--- src/rtl/div_unit.sv ---
// -----------------------------------------------------------------------------
// div_unit
//
// Iterative RV32M divide/remainder unit for a pipelined core. One restoring
// radix-2 step is performed per cycle, so a normal operation takes XLEN
// cycles. Divide-by-zero and signed overflow bypass the iteration and complete
// in a single cycle. The unit raises busy so the hazard controller can stall
// the pipe. The result is held in DONE for as long as stall_M is high.
//
// Ports
//   clk      in   rising-edge clock
//   rst_n    in   asynchronous active-low reset
//   start    in   divide/remainder op presented by the execute stage
//   op       in   00 DIV, 01 DIVU, 10 REM, 11 REMU
//   a        in   dividend (sampled when start is accepted)
//   b        in   divisor  (sampled when start is accepted)
//   flush_E  in   abort the operation; this has priority over start and stall_M
//   stall_M  in   hold the completed result in DONE
//   busy     out  stall request (combinational)
//   done     out  result valid (high only in DONE)
//   result   out  quotient or remainder (registered)
// -----------------------------------------------------------------------------
module div_unit #(
    parameter int XLEN = 32
) (
    input  logic            clk,
    input  logic            rst_n,
    input  logic            start,
    input  logic [1:0]      op,
    input  logic [XLEN-1:0] a,
    input  logic [XLEN-1:0] b,
    input  logic            flush_E,
    input  logic            stall_M,
    output logic            busy,
    output logic            done,
    output logic [XLEN-1:0] result
);

    localparam int CW = $clog2(XLEN);
    localparam logic [XLEN-1:0] INT_MIN = {1'b1, {(XLEN-1){1'b0}}};

    typedef enum logic [1:0] {
        IDLE = 2'd0,
        RUN  = 2'd1,
        DONE = 2'd2
    } state_t;

    state_t state_reg, state_next;

    logic [1:0]      op_reg;
    logic [XLEN-1:0] quot_reg;      // holds the dividend and shifts in quotient bits
    logic [XLEN-1:0] rem_reg;       // partial remainder
    logic [XLEN-1:0] divisor_reg;
    logic [CW-1:0]   count_reg;
    logic            q_neg_reg;
    logic            r_neg_reg;
    logic [XLEN-1:0] result_reg;

    // ------------------------------------------------------------------
    // Operand decode for the accept cycle
    // ------------------------------------------------------------------
    logic            accept;
    logic            is_signed;
    logic            a_neg, b_neg;
    logic [XLEN-1:0] a_mag, b_mag;
    logic            div_zero, overflow, special;
    logic [XLEN-1:0] special_res;

    assign accept    = (state_reg == IDLE) && start && !flush_E;
    assign is_signed = ~op[0];
    assign a_neg     = is_signed & a[XLEN-1];
    assign b_neg     = is_signed & b[XLEN-1];
    assign a_mag     = a_neg ? (XLEN'(0) - a) : a;
    assign b_mag     = b_neg ? (XLEN'(0) - b) : b;
    assign div_zero  = (b == '0);
    assign overflow  = is_signed && (a == INT_MIN) && (b == '1);
    assign special   = div_zero | overflow;

    // Divide by zero: quotient all ones, remainder is the raw dividend.
    // Signed overflow: quotient INT_MIN, remainder zero.
    always_comb begin
        special_res = '0;
        if (div_zero)
            special_res = op[1] ? a : '1;
        else
            special_res = op[1] ? '0 : INT_MIN;
    end

    // ------------------------------------------------------------------
    // One restoring step: shift the next dividend bit into the remainder,
    // subtract the divisor if it fits. The trial value needs one extra bit
    // because the shifted remainder may reach 2*divisor-1.
    // ------------------------------------------------------------------
    logic [XLEN:0]   trial;
    logic            fits;
    logic [XLEN-1:0] diff;
    logic [XLEN-1:0] rem_step;
    logic [XLEN-1:0] quot_step;
    logic            last_step;
    logic [XLEN-1:0] final_q, final_r, final_res;

    assign trial     = {rem_reg, quot_reg[XLEN-1]};
    assign fits      = trial >= {1'b0, divisor_reg};
    assign diff      = trial[XLEN-1:0] - divisor_reg;
    assign rem_step  = fits ? diff : trial[XLEN-1:0];
    assign quot_step = {quot_reg[XLEN-2:0], fits};
    assign last_step = (count_reg == CW'(XLEN-1));

    assign final_q   = q_neg_reg ? (XLEN'(0) - quot_step) : quot_step;
    assign final_r   = r_neg_reg ? (XLEN'(0) - rem_step)  : rem_step;
    assign final_res = op_reg[1] ? final_r : final_q;

    // ------------------------------------------------------------------
    // FSM
    // ------------------------------------------------------------------
    always_ff @(posedge clk or negedge rst_n) begin
        if (!rst_n)
            state_reg <= IDLE;
        else
            state_reg <= state_next;
    end

    always_comb begin
        state_next = state_reg;
        if (flush_E) begin
            state_next = IDLE;
        end else begin
            unique case (state_reg)
                IDLE: if (start)     state_next = special ? DONE : RUN;
                RUN:  if (last_step) state_next = DONE;
                DONE: if (!stall_M)  state_next = IDLE;
                default:             state_next = IDLE;
            endcase
        end
    end

    // busy is gated by rst_n so that it is low during reset even with start high.
    assign busy   = rst_n && ((state_reg == RUN) || accept);
    assign done   = (state_reg == DONE);
    assign result = result_reg;

    // ------------------------------------------------------------------
    // Datapath. A flush in RUN freezes the datapath; the contents are
    // irrelevant because the next accept reloads every register.
    // result_reg is written only on entry to DONE, so it keeps its last
    // completed value otherwise.
    // ------------------------------------------------------------------
    always_ff @(posedge clk or negedge rst_n) begin
        if (!rst_n) begin
            op_reg      <= '0;
            quot_reg    <= '0;
            rem_reg     <= '0;
            divisor_reg <= '0;
            count_reg   <= '0;
            q_neg_reg   <= 1'b0;
            r_neg_reg   <= 1'b0;
            result_reg  <= '0;
        end else if (accept) begin
            op_reg      <= op;
            quot_reg    <= a_mag;
            rem_reg     <= '0;
            divisor_reg <= b_mag;
            count_reg   <= '0;
            q_neg_reg   <= a_neg ^ b_neg;
            r_neg_reg   <= a_neg;
            if (special)
                result_reg <= special_res;
        end else if ((state_reg == RUN) && !flush_E) begin
            quot_reg  <= quot_step;
            rem_reg   <= rem_step;
            count_reg <= count_reg + CW'(1);
            if (last_step)
                result_reg <= final_res;
        end
    end

endmodule

--- config.mk ---
export PLATFORM = ihp-sg13g2
export DESIGN_NAME = div_unit
export DESIGN_NICKNAME = d
export VERILOG_FILES = /design/src/rtl/div_unit.sv
export SDC_FILE = /design/constraint.sdc
export NUM_CORES = 1
export LEC_CHECK = 0
export ABC_AREA = 1
export BUFFER_PORTS_ARGS = -buffer_cell sg13g2_buf_4
export CAP_MARGIN = 25
export CORE_MARGIN = 20
export CORE_UTILIZATION = 65
export CTS_BUF_LIST = sg13g2_buf_4 sg13g2_buf_8 sg13g2_buf_16
export CTS_CLUSTER_DIAMETER = 30
export DETAILED_ROUTE_END_ITERATION = 10
export MAX_ROUTING_LAYER = Metal4
export PLACE_DENSITY = 0.93
export SYNTH_ARGS = -nofsm -noshare
export SYNTH_HDL_FRONTEND = slang
export SYNTH_SLANG_ARGS = --single-unit
--- constraint.sdc ---
create_clock -name clk -period 9.4 [get_ports clk]
set_clock_uncertainty 0.05 [all_clocks]
set_input_delay 1.88 -clock clk [delete_from_list [all_inputs] [get_ports clk]]
set_output_delay 1.88 -clock clk [all_outputs]
set_load 0.005 [all_outputs]
# --- Word-level counts from Yosys, hierarchy flattened ---
# Index checks and enable logic that the tools add are counted.
word_totals:
  register_bits: 139
  inputBits: 71
  elab_cells: 69
op_classes:
  n_addsub: 6
  magnitude_cmp: 1
  n_eq_ne: 9
  muxes: 25
  bitwise: 5
  n_reduce_logical: 14
ops:
  columns: ["operator", "count"]
  rows:
  - ["32-bit 2-to-1 mux", 17]
  - ["1-bit by 32-bit subtractor with 32-bit output, first input constant", 4]
  - ["32-bit == test, second input constant", 2]
  - ["33-bit by 32-bit >= comparator with 1-bit output", 1]
  - ["32-bit logical NOT", 1]
  - ["32-bit subtractor", 1]
  - ["2-bit 2-to-1 mux", 5]
  - ["5-bit 2-to-1 mux", 2]
  - ["3-bit inequality test, second input constant", 3]
  - ["1-bit logical AND", 6]
  - ["2-bit case mux with 3 select lines", 1]
  - ["3-bit AND reduction", 2]
  - ["5-bit by 1-bit adder with 5-bit output, second input constant", 1]
  - ["5-bit == test, second input constant", 1]
  - ["2-bit nonzero test", 2]
  - ["1-bit AND", 2]
  - ["2-bit by 1-bit == test with 1-bit output, second input constant", 1]
  - ["2-bit == test, second input constant", 1]
  - ["2-bit logical NOT", 1]
  - ["2-bit by 1-bit inequality test with 1-bit output, second input constant", 1]
  - ["1-bit logical NOT", 1]
  - ["1-bit logical OR", 1]
  - ["1-bit NOT", 1]
  - ["1-bit bitwise OR", 1]
  - ["1-bit bitwise XOR", 1]

# --- Longest topological paths before layout ---
# Gate-level depths: netlist (run 1).
logic_depth:
  ltp_word: 8
  depth_mapped: 51
  mapped_depth_nobuf: 51

# --- Least setup slack after synthesis (run 1) ---
# No wires, ideal clock.
synth_timing:
  path_kind: "input port to flip-flop"
  start: "in b[0]"
  end: "reg result_reg[12], in the netlist result[12]"
  setup_time_ns: 0.127
  arrival_time_ns: 4.832
  setup_slack_ns: 4.392
  stages: 37
  path_buffers: 3
  path_cell_list: "inv_2 nand3b_1 nand2b_1 nor4_1 nand3b_1 nor2_1 inv_1 nor3_1 nand2b_1 nor2_1 inv_1 nor2_1 inv_1 nor3_1 nand2b_1 nor2_1 inv_1 nor2_1 inv_1 nor3_1 nand2b_1 nor2_1 inv_1 nor2_1 inv_1 nor3_1 nand2b_1 nor2_1 nand2_1 nor3_2 a21oi_1 nand2_1 nand2_1 buf_4 buf_4 buf_4 a22oi_1"
synth_via:
  elab_chain_cells: 5
  elab_cells_between_ends: 9
synth_rtl:
  columns: ["item", "line_no", "source"]
  rows:
  - ["start, declared", "31", "input logic [XLEN-1:0] b,"]
  - ["32-bit == test", "76", "assign overflow = is_signed && (a == INT_MIN) && (b == '1);"]
  - ["1-bit logical AND", "76", null]
  - ["1-bit bitwise OR", "77", "assign special = div_zero | overflow;"]
  - ["2-bit by 1-bit inequality test with 1-bit output (no line)", null, null]
  - ["3-bit AND reduction (no line)", null, null]
  - ["end signal, assigned", "167", "result_reg <= special_res;"]
  - ["end signal, assigned", "173", "result_reg <= final_res;"]
  - ["end, declared", "57", "logic [XLEN-1:0] result_reg;"]
# Parallel ways exist; a longest one is shown, timed or not. The select of a mux whose other input is x is not followed.
# A chain may end at the register's enable or synchronous reset.

# --- Worst setup path after layout (run 1) ---
layout_timing:
  start: "in a[2]"
  end: "reg result_reg[1], in the netlist result[1]"
layout_via:
  elab_chain_cells: 6
layout_rtl:
  columns: ["item", "line_no", "source"]
  rows:
  - ["start, declared", "30", "input logic [XLEN-1:0] a,"]
  - ["32-bit == test", "76", null]
  - ["1-bit logical AND (2 in series)", "76", null]
  - ["1-bit bitwise OR", "77", null]
  - ["2-bit by 1-bit inequality test with 1-bit output (no line)", null, null]
  - ["3-bit AND reduction (no line)", null, null]
# Every way passes these cells.

==> impl_results.md, run 1 <==
* RR Startpoint: divisor_reg[0]
* Initial drt markers at 906
* Commonest non-fill, non-tap cells in the layout: o21ai_1 (232), inv_1 (212), nand2_1 (198)
* Hold Vio Cnt, Final at 0
* Tapcells at 0
* Min Tclk post-route at 6.19 ns
* NumNets Final at 1833
* P_int at 2.14 mW
* Worst-path clk slew at 0.03 ns
* Metal2 wire length at 23500 um
* Number of fill cells at 1165
* Max-fanout violation count at 1
* Leading area contributor after synthesis: dfrbpq_1
* Post-DR wirelength/cell at 25.4 um
* Pleak at 556 nW
* Multiplexer share of the synthesized area at 0%
* Synth Flop Type: dfrbpq_1
* ANT cells at 0
* Slew headroom at 80.2%
* GRT Residual Overflow at 0
* Max Slew Vio Count at 0
* Core ar. at 28400 um^2
* Metal3 Routed Length at 17100 um
* Die area at 44700 um^2
* Clock buffer depth at 3
* Via count at 11700
* PostCTS Resize Cnt at 0
* Global-route wire length before repair at 71200 um
* Root Buffer: buf_8
* Worst VDD drop at 3.02 mV
* Sequential element share of the synthesized area at 35.4%
* Startpoint types: input pin
* Sw Share at 36.2%
* Part of the power in registers at 37.3%
* Crit Path Class: in2reg
* Final period utilization at 65.8%
* Detailed Place HPWL at 33700 um
* Gate power share at 40.9%
* RSZ-0062 raised after global routing: no
* Seq. cell area at 6760 um^2
* Post-synthesis compound-gate area fraction at 21.9%
* Max cap viols at 0
* Clock Sinks at 138
* Initial core utilization at 67.2%
* Largest net degree at the start of global routing at 17
* Capturing point of the worst reg2reg path: result[29]
* Number of global-route vias before repair at 10800
* Clk pwr share at 21.7%
* Psw at 1.21 mW
* Synth Instances at 1564
* GP Congestion at 0.632
* #FFs+latches synth at 138
* # rows at 44
* Drt total wl at 45000 um
* Cell mode on critical path: nor2_1
* CP Launch Point: a[2]
* Crit path max fanout at 8
* CP max-delay cell: buf_1
* Status: finished with violations
* R2R cell count at 49
* Multi-input gate area at 10600 um^2
* Port Buffers at 104
* Num ports at 105
* Initial antenna violation count at 0
* Crit path DAT at 6.38 ns
* Cell Area, Synth at 19100 um^2
* Post-Syn Area per Cell at 12.2 um^2
* Layout Utilization at 78.9%
* Overall Global Routing Usage at 18.4%
* Setup TNS at 0 ns
* Synth top area share at 35.4%
* Worst-Skew Late Latency at 0.37 ns
* Via/cell ratio at 6.64
* TritonCTS Buffers at 49
* FMAX at 0.162 GHz
* Commonest non-fill, non-tap cell in the layout: o21ai_1
* Final ANT Viol Nets at 0
* Chip Width at 211 um
* Area Overhead vs Synth at 17.3%
* Worst Hold Class: reg2reg
* Die height at 211 um
* Slowest cell delay on critical path at 0.21 ns
* Synth area leaders: dfrbpq_1 (35%), o21ai_1 (11%), nand2_1 (7.5%), a21oi_1 (7.5%), nor2_1 (7.1%)
* Main combinational cell family by area after synthesis: simple AND/OR/NAND/NOR gates
* Share of cells above drive strength 1 at 11.8%
* Worst-margin pin slew at 0.497 ns
* Synth warnings at 1
* Reg-to-reg slack, setup at 4.27 ns
* Post-synthesis xor/xnor area fraction at 7.52%
* Metal4 WL post-DR at 4470 um
* DRC at 0
* Syn nets at 1635
* CTS Hold Buffers Added at 0
* Setup repair bufs after CTS at 0
* H-tree depth at 5
* Post-synthesis simple-gate area fraction at 26.0%
* CTS tree: done
* Final setup vio count at 0
* Critical Path Sink: result[1]
* Crit path capture type: register
* Drt pass-1 iters at 4
* Pwr/cell area at 149 nW/um^2
* Netlist cell types at 31
* Violated checks: max-fanout violations
* Worst path required time at 9.59 ns
power groups by stage:
stage | clock [mW] | combinational [mW] | sequential, mW
after floorplan | 0 | 0.955 | 1.21
after global placement | 0 | 1.26 | 1.24
after detailed placement | 0 | 1.31 | 1.25
after CTS | 0.726 | 1.35 | 1.25
after global routing | 0.755 | 1.52 | 1.27
final | 0.729 | 1.37 | 1.25
worst min-delay path by stage:
stage | from | end | slack (ns) | depth (start not counted)
floorplan | count_reg[4] | count_reg[4] | 0.21 | 2
global placement | count_reg[4] | count_reg[4] | 0.22 | 2
detailed placement | rem_reg[14] | rem_reg[14] | 0.23 | 2
CTS | rem_reg[17] | rem_reg[17] | 0.24 | 2
global route | rem_reg[17] | rem_reg[17] | 0.25 | 2
finish | result[20] | result[20] | 0.24 | 2
stage by stage:
stage               hold WS (ns)  std cells  power (mW)  instance area, um^2  worst slack (ns)
floorplan                  0.212       1564        2.16                19100              4.39
global placement           0.221       1711        2.50                20900              3.40
detailed placement         0.233       1711        2.56                20900              3.16
CTS                        0.239       1770        3.32                22400              3.38
global route               0.250       1770        3.54                22400              2.83
finish                     0.243       1770        3.35                22400              3.21
layer usage:
layer / global-route usage (%) / part of all wire, % / vias up
Metal4: 1.06 / 9.9 / 0
Metal3: 17.9 / 38 / 745
Metal5: - / 0 / -
Metal1: - / - / 5635
Metal2: 36.3 / 52 / 5368
layout make-up:
type	instances	area share, %
Clock buffer	49	6.71
Clock inverter	10	0.243
Timing Repair Buffer	222	10.6
Inverter	207	5.07
Multi-Input combinational cell	1144	47.3
Sequential cell	138	30.2
kinds of logic after synthesis:
group,after synthesis
AND/OR/NAND/NOR,600
AO/OA/AOI/OAI,445
buffers and inverters,282
flip-flops,138
XOR/XNOR,99
worst max-delay path: cells and delay by family:
kind	cells	cell delay, ns
buf+inv	12	1.11
simple gates	25	3.17
compound gates	2	0.20
cells in the mapped netlist (3+ instances only):
cell type and n:
inv_2 5, a21o_1 22, a21oi_1 158, o21ai_1 232, nand2b_1 29, buf_1 58
nand2_1 198, nand3b_1 10, dfrbpq_1 138, xnor2_1 78, a22oi_1 29, buf_4 4
nor2_2 7, xor2_1 21, inv_1 202, nor4_1 6, nor3_1 15, nor3_2 6
nor2_1 186, and2_1 6, a21oi_2 3, nand2_2 32, nor2b_1 23, nand4_1 20
nand3_1 59, buf_2 12
Power figures use the tool's default switching activity.
==> run 2: changes to the inputs <==
CORE_UTILIZATION = 61   (was 65)
PLACE_DENSITY = 0.89   (was 0.93)
clock period = 6.25 ns   (was 9.4 ns; I/O delays follow)
==> run 2 against run 1 <==
  * The run still ends with max-fanout violations unresolved
  * Via count down 3.4%
  * Cell area about the same
  * Register-to-register slack worse by 2.8 ns
  * Hold slack worse by 0.0013 ns
  * Critical path depth down 1
  * Combinational power up 48%
  * Final cell count about the same
  * Clock-buffer cell count unchanged
  * Global-route usage down 1.7 points
  * Routed wire length down 4.6%
  * Sequential power up 50%
  * Die area up 5.3%
  * Largest power group unchanged
==> impl_results.md, run 2 (synthesis results as in run 1) <==
* Final setup vio count at 0
* Initial drt markers at 865
* Part of the power in registers at 37.5%
* Final period utilization at 89.1%
* Via/cell ratio at 6.41
* H-tree depth at 5
* Clk pwr share at 21.8%
* Seq. cell area at 6760 um^2
* Initial antenna violation count at 0
* Violated checks: max-fanout violations
* Startpoint types: input pin
* Pleak at 676 nW
* Fin Hold WS at 0.242 ns
* CTS Hold Buffers Added at 0
* FMAX at 0.180 GHz
* Root Buffer: buf_8
* Overall Global Routing Usage at 16.7%
* Status: finished with violations
* Max-fanout violation count at 1
* Crit path DAT at 5.76 ns
* Area Overhead vs Synth at 17.4%
* PnR worst setup slack at 0.682 ns
* Max cap viols at 0
* Non-filler cells, final at 1771
* Crit path max fanout at 8
* Clock buffer depth at 3
* Global-route wire length before repair at 68400 um
* CTS tree: done
* Sw Share at 35.7%
* Share of cells above drive strength 1 at 11.7%
* Clock Sinks at 138
* PostCTS Resize Cnt at 0
* Post-placement setup slack at 0.728 ns
* Die height at 217 um
* Final ANT Viol Nets at 0
* Core ar. at 30700 um^2
* Worst path required time at 6.44 ns
* Setup TNS at 0 ns
* Worst-margin pin slew at 0.496 ns
* Worst-path clk slew at 0.02 ns
* # rows at 46
* Commonest non-fill, non-tap cells in the layout: o21ai_1 (232), inv_1 (212), nand2_1 (198)
* CP max-delay cell: nor3_1
* ANT cells at 0
* Number of global-route vias before repair at 10700
* Crit Path Class: in2reg
* P_int at 3.21 mW
* GP Congestion at 0.630
* TritonCTS Buffers at 49
* Worst-Skew Late Latency at 0.37 ns
* Commonest non-fill, non-tap cell in the layout: o21ai_1
* RSZ-0062 raised after global routing: no
* Psw at 1.79 mW
* Gate power share at 40.7%
* Tapcells at 0
* Detailed Place HPWL at 33600 um
* Worst Hold Class: reg2reg
* Initial core utilization at 62.2%
* Largest net degree at the start of global routing at 17
* Port Buffers at 104
* Multi-input gate area at 10600 um^2
* Post-DR wirelength/cell at 24.3 um
* Chip Width at 217 um
* Drt pass-1 iters at 5
* DRC at 0
* GRT Residual Overflow at 0
* Max Slew Vio Count at 0
* Num ports at 105
* Slew headroom at 80.2%
* Crit path capture type: register
* Hold Vio Cnt, Final at 0
* Placed insts at 1712
* Via count at 11300
* Min Tclk post-route at 5.57 ns
* Cell mode on critical path: nor2_1
* Die area at 47100 um^2
* NumNets Final at 1834
* Slowest cell delay on critical path at 0.23 ns
* Pwr/cell area at 223 nW/um^2
* Number of fill cells at 1421
* Worst VDD drop at 6.42 mV
* Drt total wl at 43000 um
* Setup repair bufs after CTS at 0
==> run 2: cell types whose count changed in the layout (fill, tap and decap cells not counted) <==
| cell | change |
|---|---|
| buf_1 | +1 |
==> run 2: power by group through the flow <==
stage,clock network (mW),logic (mW),registers [mW]
3_5_place_dp,0,1.97,1.88
5_1_grt,1.14,2.26,1.90
2_1_floorplan,0,1.44,1.81
4_1_cts,1.09,2.00,1.87
6_report,1.09,2.03,1.87
3_3_place_gp,0,1.90,1.87
==> run 2: per-stage QoR <==
step	total power [mW]	cell area [um^2]	util, %
final	5.00	22400	73.0
after global routing	5.30	22400	73.0
after CTS	4.97	22400	73.0
after detailed placement	3.85	20900	67.9
after global placement	3.77	20900	67.9
after floorplan	3.25	19100	-
==> run 2: cell type report <==
type,instances,area share (%)
multi-input cells,1144,47.2
repair buffers,223,10.6
clock inverters,10,0.243
flip-flops and latches,138,30.2
inverters,207,5.07
clock buffers,49,6.71
==> run 2: final timing paths <==
kind | to | cells past startpoint | from | slack [ns]
worst max-delay path | result[13] | 38 | a[2] | 0.68
worst min-delay path | result[20] | 2 | result[20] | 0.24
worst max register to register | result[24] | 47 | divisor_reg[0] | 1.44
worst min register to register | result[20] | 2 | result[20] | 0.24
max in group asynchronous | rem_reg[23] | 6 | rst_n | 3.78
min in group asynchronous | result[11] | 1 | rst_n | 1.07
==> run 2: critical path, delay by kind of cell <==
family / cells / cell delay, ns
buffers and inverters: 11 / 0.95
AOI/OAI and AO/OA: 2 / 0.23
and+or+nand+nor: 25 / 3.34
==> run 2: per-layer routing <==
layer	up-vias	GRT usage [%]	wire, um
Metal1	5621	-	-
Metal2	5156	32.2	22500
Metal3	568	17.0	17300
Metal4	0	0.663	3150
Metal5	-	-	0
==> run 3: changes to the inputs <==
RECOVER_POWER = 100   (was unset)
==> run 3 against run 2 <==
  * The flow still finishes with violations (max-fanout violations)
  * Critical endpoint unchanged
  * Worst setup slack worse by 0.0040 ns
  * Register-to-register slack worse by 0.74 ns
  * Critical path depth stayed put
  * Cell area is 0.62% lower
==> impl_results.md, run 3 (synthesis results as in run 1) <==
* R2R cell count at 47
* Max-fanout violation count at 1
* Min Tclk post-route at 5.57 ns
* CP Buf/Inv Count at 11
* Commonest non-fill, non-tap cell in the layout: o21ai_1
* Initial antenna violation count at 0
* RSZ-0062 raised after global routing: no
* Total Power at 4.95 mW
* Capturing point of the worst reg2reg path: result[24]
* Port Buffers at 104
* Root Buffer: buf_8
* Layout Utilization at 72.6%
* Worst-margin pin slew at 0.430 ns
* Drt pass-1 iters at 5
* CP max-delay cell: nor3_1
* Worst path required time at 6.45 ns
* Commonest non-fill, non-tap cells in the layout: o21ai_1 (232), nand2_1 (219), inv_1 (214)
* Post-DR wirelength/cell at 24.3 um
* Global-route wire length before repair at 68400 um
* Pwr/cell area at 222 nW/um^2
* Share of cells above drive strength 1 at 7.91%
* Num ports at 105
* Status: finished with violations
* Max Slew Vio Count at 0
* Gate power share at 40.3%
* Max cap viols at 0
* CTS tree: done
* Die area at 47100 um^2
* Reg-to-reg slack, setup at 0.70 ns
* Setup TNS at 0 ns
* PnR worst setup slack at 0.678 ns
* FMAX at 0.179 GHz
* DRC at 0
* Final setup vio count at 0
* Pleak at 672 nW
* Area Overhead vs Synth at 16.7%
* Overall Global Routing Usage at 16.7%
* Tapcells at 0
* Post-placement setup slack at 0.728 ns
* Part of the power in registers at 37.6%
* ANT cells at 0
* Critical Path Sink: result[13]
* Worst-Skew Late Latency at 0.38 ns
* P_int at 3.18 mW
* PostCTS Resize Cnt at 0
* Setup repair bufs after CTS at 0
* Crit path DAT at 5.77 ns
* Largest net degree at the start of global routing at 17
* # rows at 46
* Via/cell ratio at 6.43
* H-tree depth at 5
* CP Depth at 38
* Crit Path Class: in2reg
* Slowest cell delay on critical path at 0.23 ns
* GRT Residual Overflow at 0
* Clock buffer depth at 3
* Chip Width at 217 um
* RR Startpoint: divisor_reg[0]
* Detailed Place HPWL at 33600 um
* Psw at 1.77 mW
* Final period utilization at 89.1%
* Crit path max fanout at 8
* Worst VDD drop at 6.40 mV
* Drt total wl at 43100 um
* GP Congestion at 0.630
* CP Launch Point: a[2]
* Die height at 217 um
* Number of global-route vias before repair at 10700
* Worst Hold Class: reg2reg
* Clk pwr share at 22.1%
* Clock Sinks at 138
* Worst-path clk slew at 0.02 ns
* Slew headroom at 82.8%
* Startpoint types: input pin
* Sw Share at 35.7%
* Violated checks: max-fanout violations
* Initial drt markers at 788
* Via count at 11400
* CTS Hold Buffers Added at 0
* Crit path capture type: register
* Cell mode on critical path: nor2_1
* Delay-heaviest family, CP: simple AND/OR/NAND/NOR gates
* TritonCTS Buffers at 49
* Core ar. at 30700 um^2
* Final ANT Viol Nets at 0
* NumNets Final at 1834
* Initial core utilization at 62.2%
* Hold Vio Cnt, Final at 0
run 3: changes by cell type in the layout (fill, tap and decap cells not counted):
cell,delta
nor2_1,+1
dlygate4sd2_1,+36
nor3_1,+4
nor3_2,-4
nor2_2,-1
a21oi_1,+2
inv_2,-2
a21oi_2,-2
buf_1,+2
inv_1,+2
nand2_2,-21
nand2_1,+21
buf_4,-38
run 3: how the worst min path moves through the flow:
stage / from / endpoint / slack (ns) / cells past startpoint
2_1_floorplan: count_reg[4] / count_reg[4] / 0.21 / 2
3_3_place_gp: rem_reg[16] / rem_reg[16] / 0.23 / 2
4_1_cts: count_reg[4] / count_reg[4] / 0.25 / 2
3_5_place_dp: count_reg[4] / count_reg[4] / 0.24 / 2
5_1_grt: result[20] / result[20] / 0.26 / 2
6_report: result[20] / result[20] / 0.24 / 2
run 3: area by class of cell:
type	count	area, um^2
inverters	207	1130
clock buffers	49	1500
flip-flops and latches	138	6760
fillers	1447	8430
repair buffers	223	2360
multi-input cells	1144	10500
clock inverters	10	54.4
run 3: worst reg2reg max path: cells and delay by family (launching register included):
family | cells | stage delay, ns
AO/OA/AOI/OAI | 5 | 0.71
XOR/XNOR | 1 | 0.11
flip-flops | 1 | 0.22
buffers and inverters | 4 | 0.62
AND/OR/NAND/NOR | 37 | 3.69
run 3: stage by stage:
step           hold WS [ns]  instance area [um^2]  instances
3_5_place_dp          0.239                 20900       1712
3_3_place_gp          0.230                 20900       1712
2_1_floorplan         0.212                 19100       1564
6_report              0.236                 22300       1771
5_1_grt               0.259                 22300       1771
4_1_cts               0.245                 22400       1771
run 3: power by group through the flow:
stage / clock [mW] / sequential, mW / combinational [mW]
2_1_floorplan: 0 / 1.81 / 1.44
3_3_place_gp: 0 / 1.87 / 1.90
3_5_place_dp: 0 / 1.88 / 1.97
4_1_cts: 1.09 / 1.87 / 2.00
5_1_grt: 1.14 / 1.89 / 2.22
6_report: 1.09 / 1.86 / 1.99
run 3: layer usage:
metal | track usage, % | vias to the layer above | wire [um]
Metal1 | - | 5620 | -
Metal2 | 32.2 | 5196 | 22500
Metal3 | 17.0 | 565 | 17400
Metal4 | 0.663 | 0 | 3250
Metal5 | - | - | 0
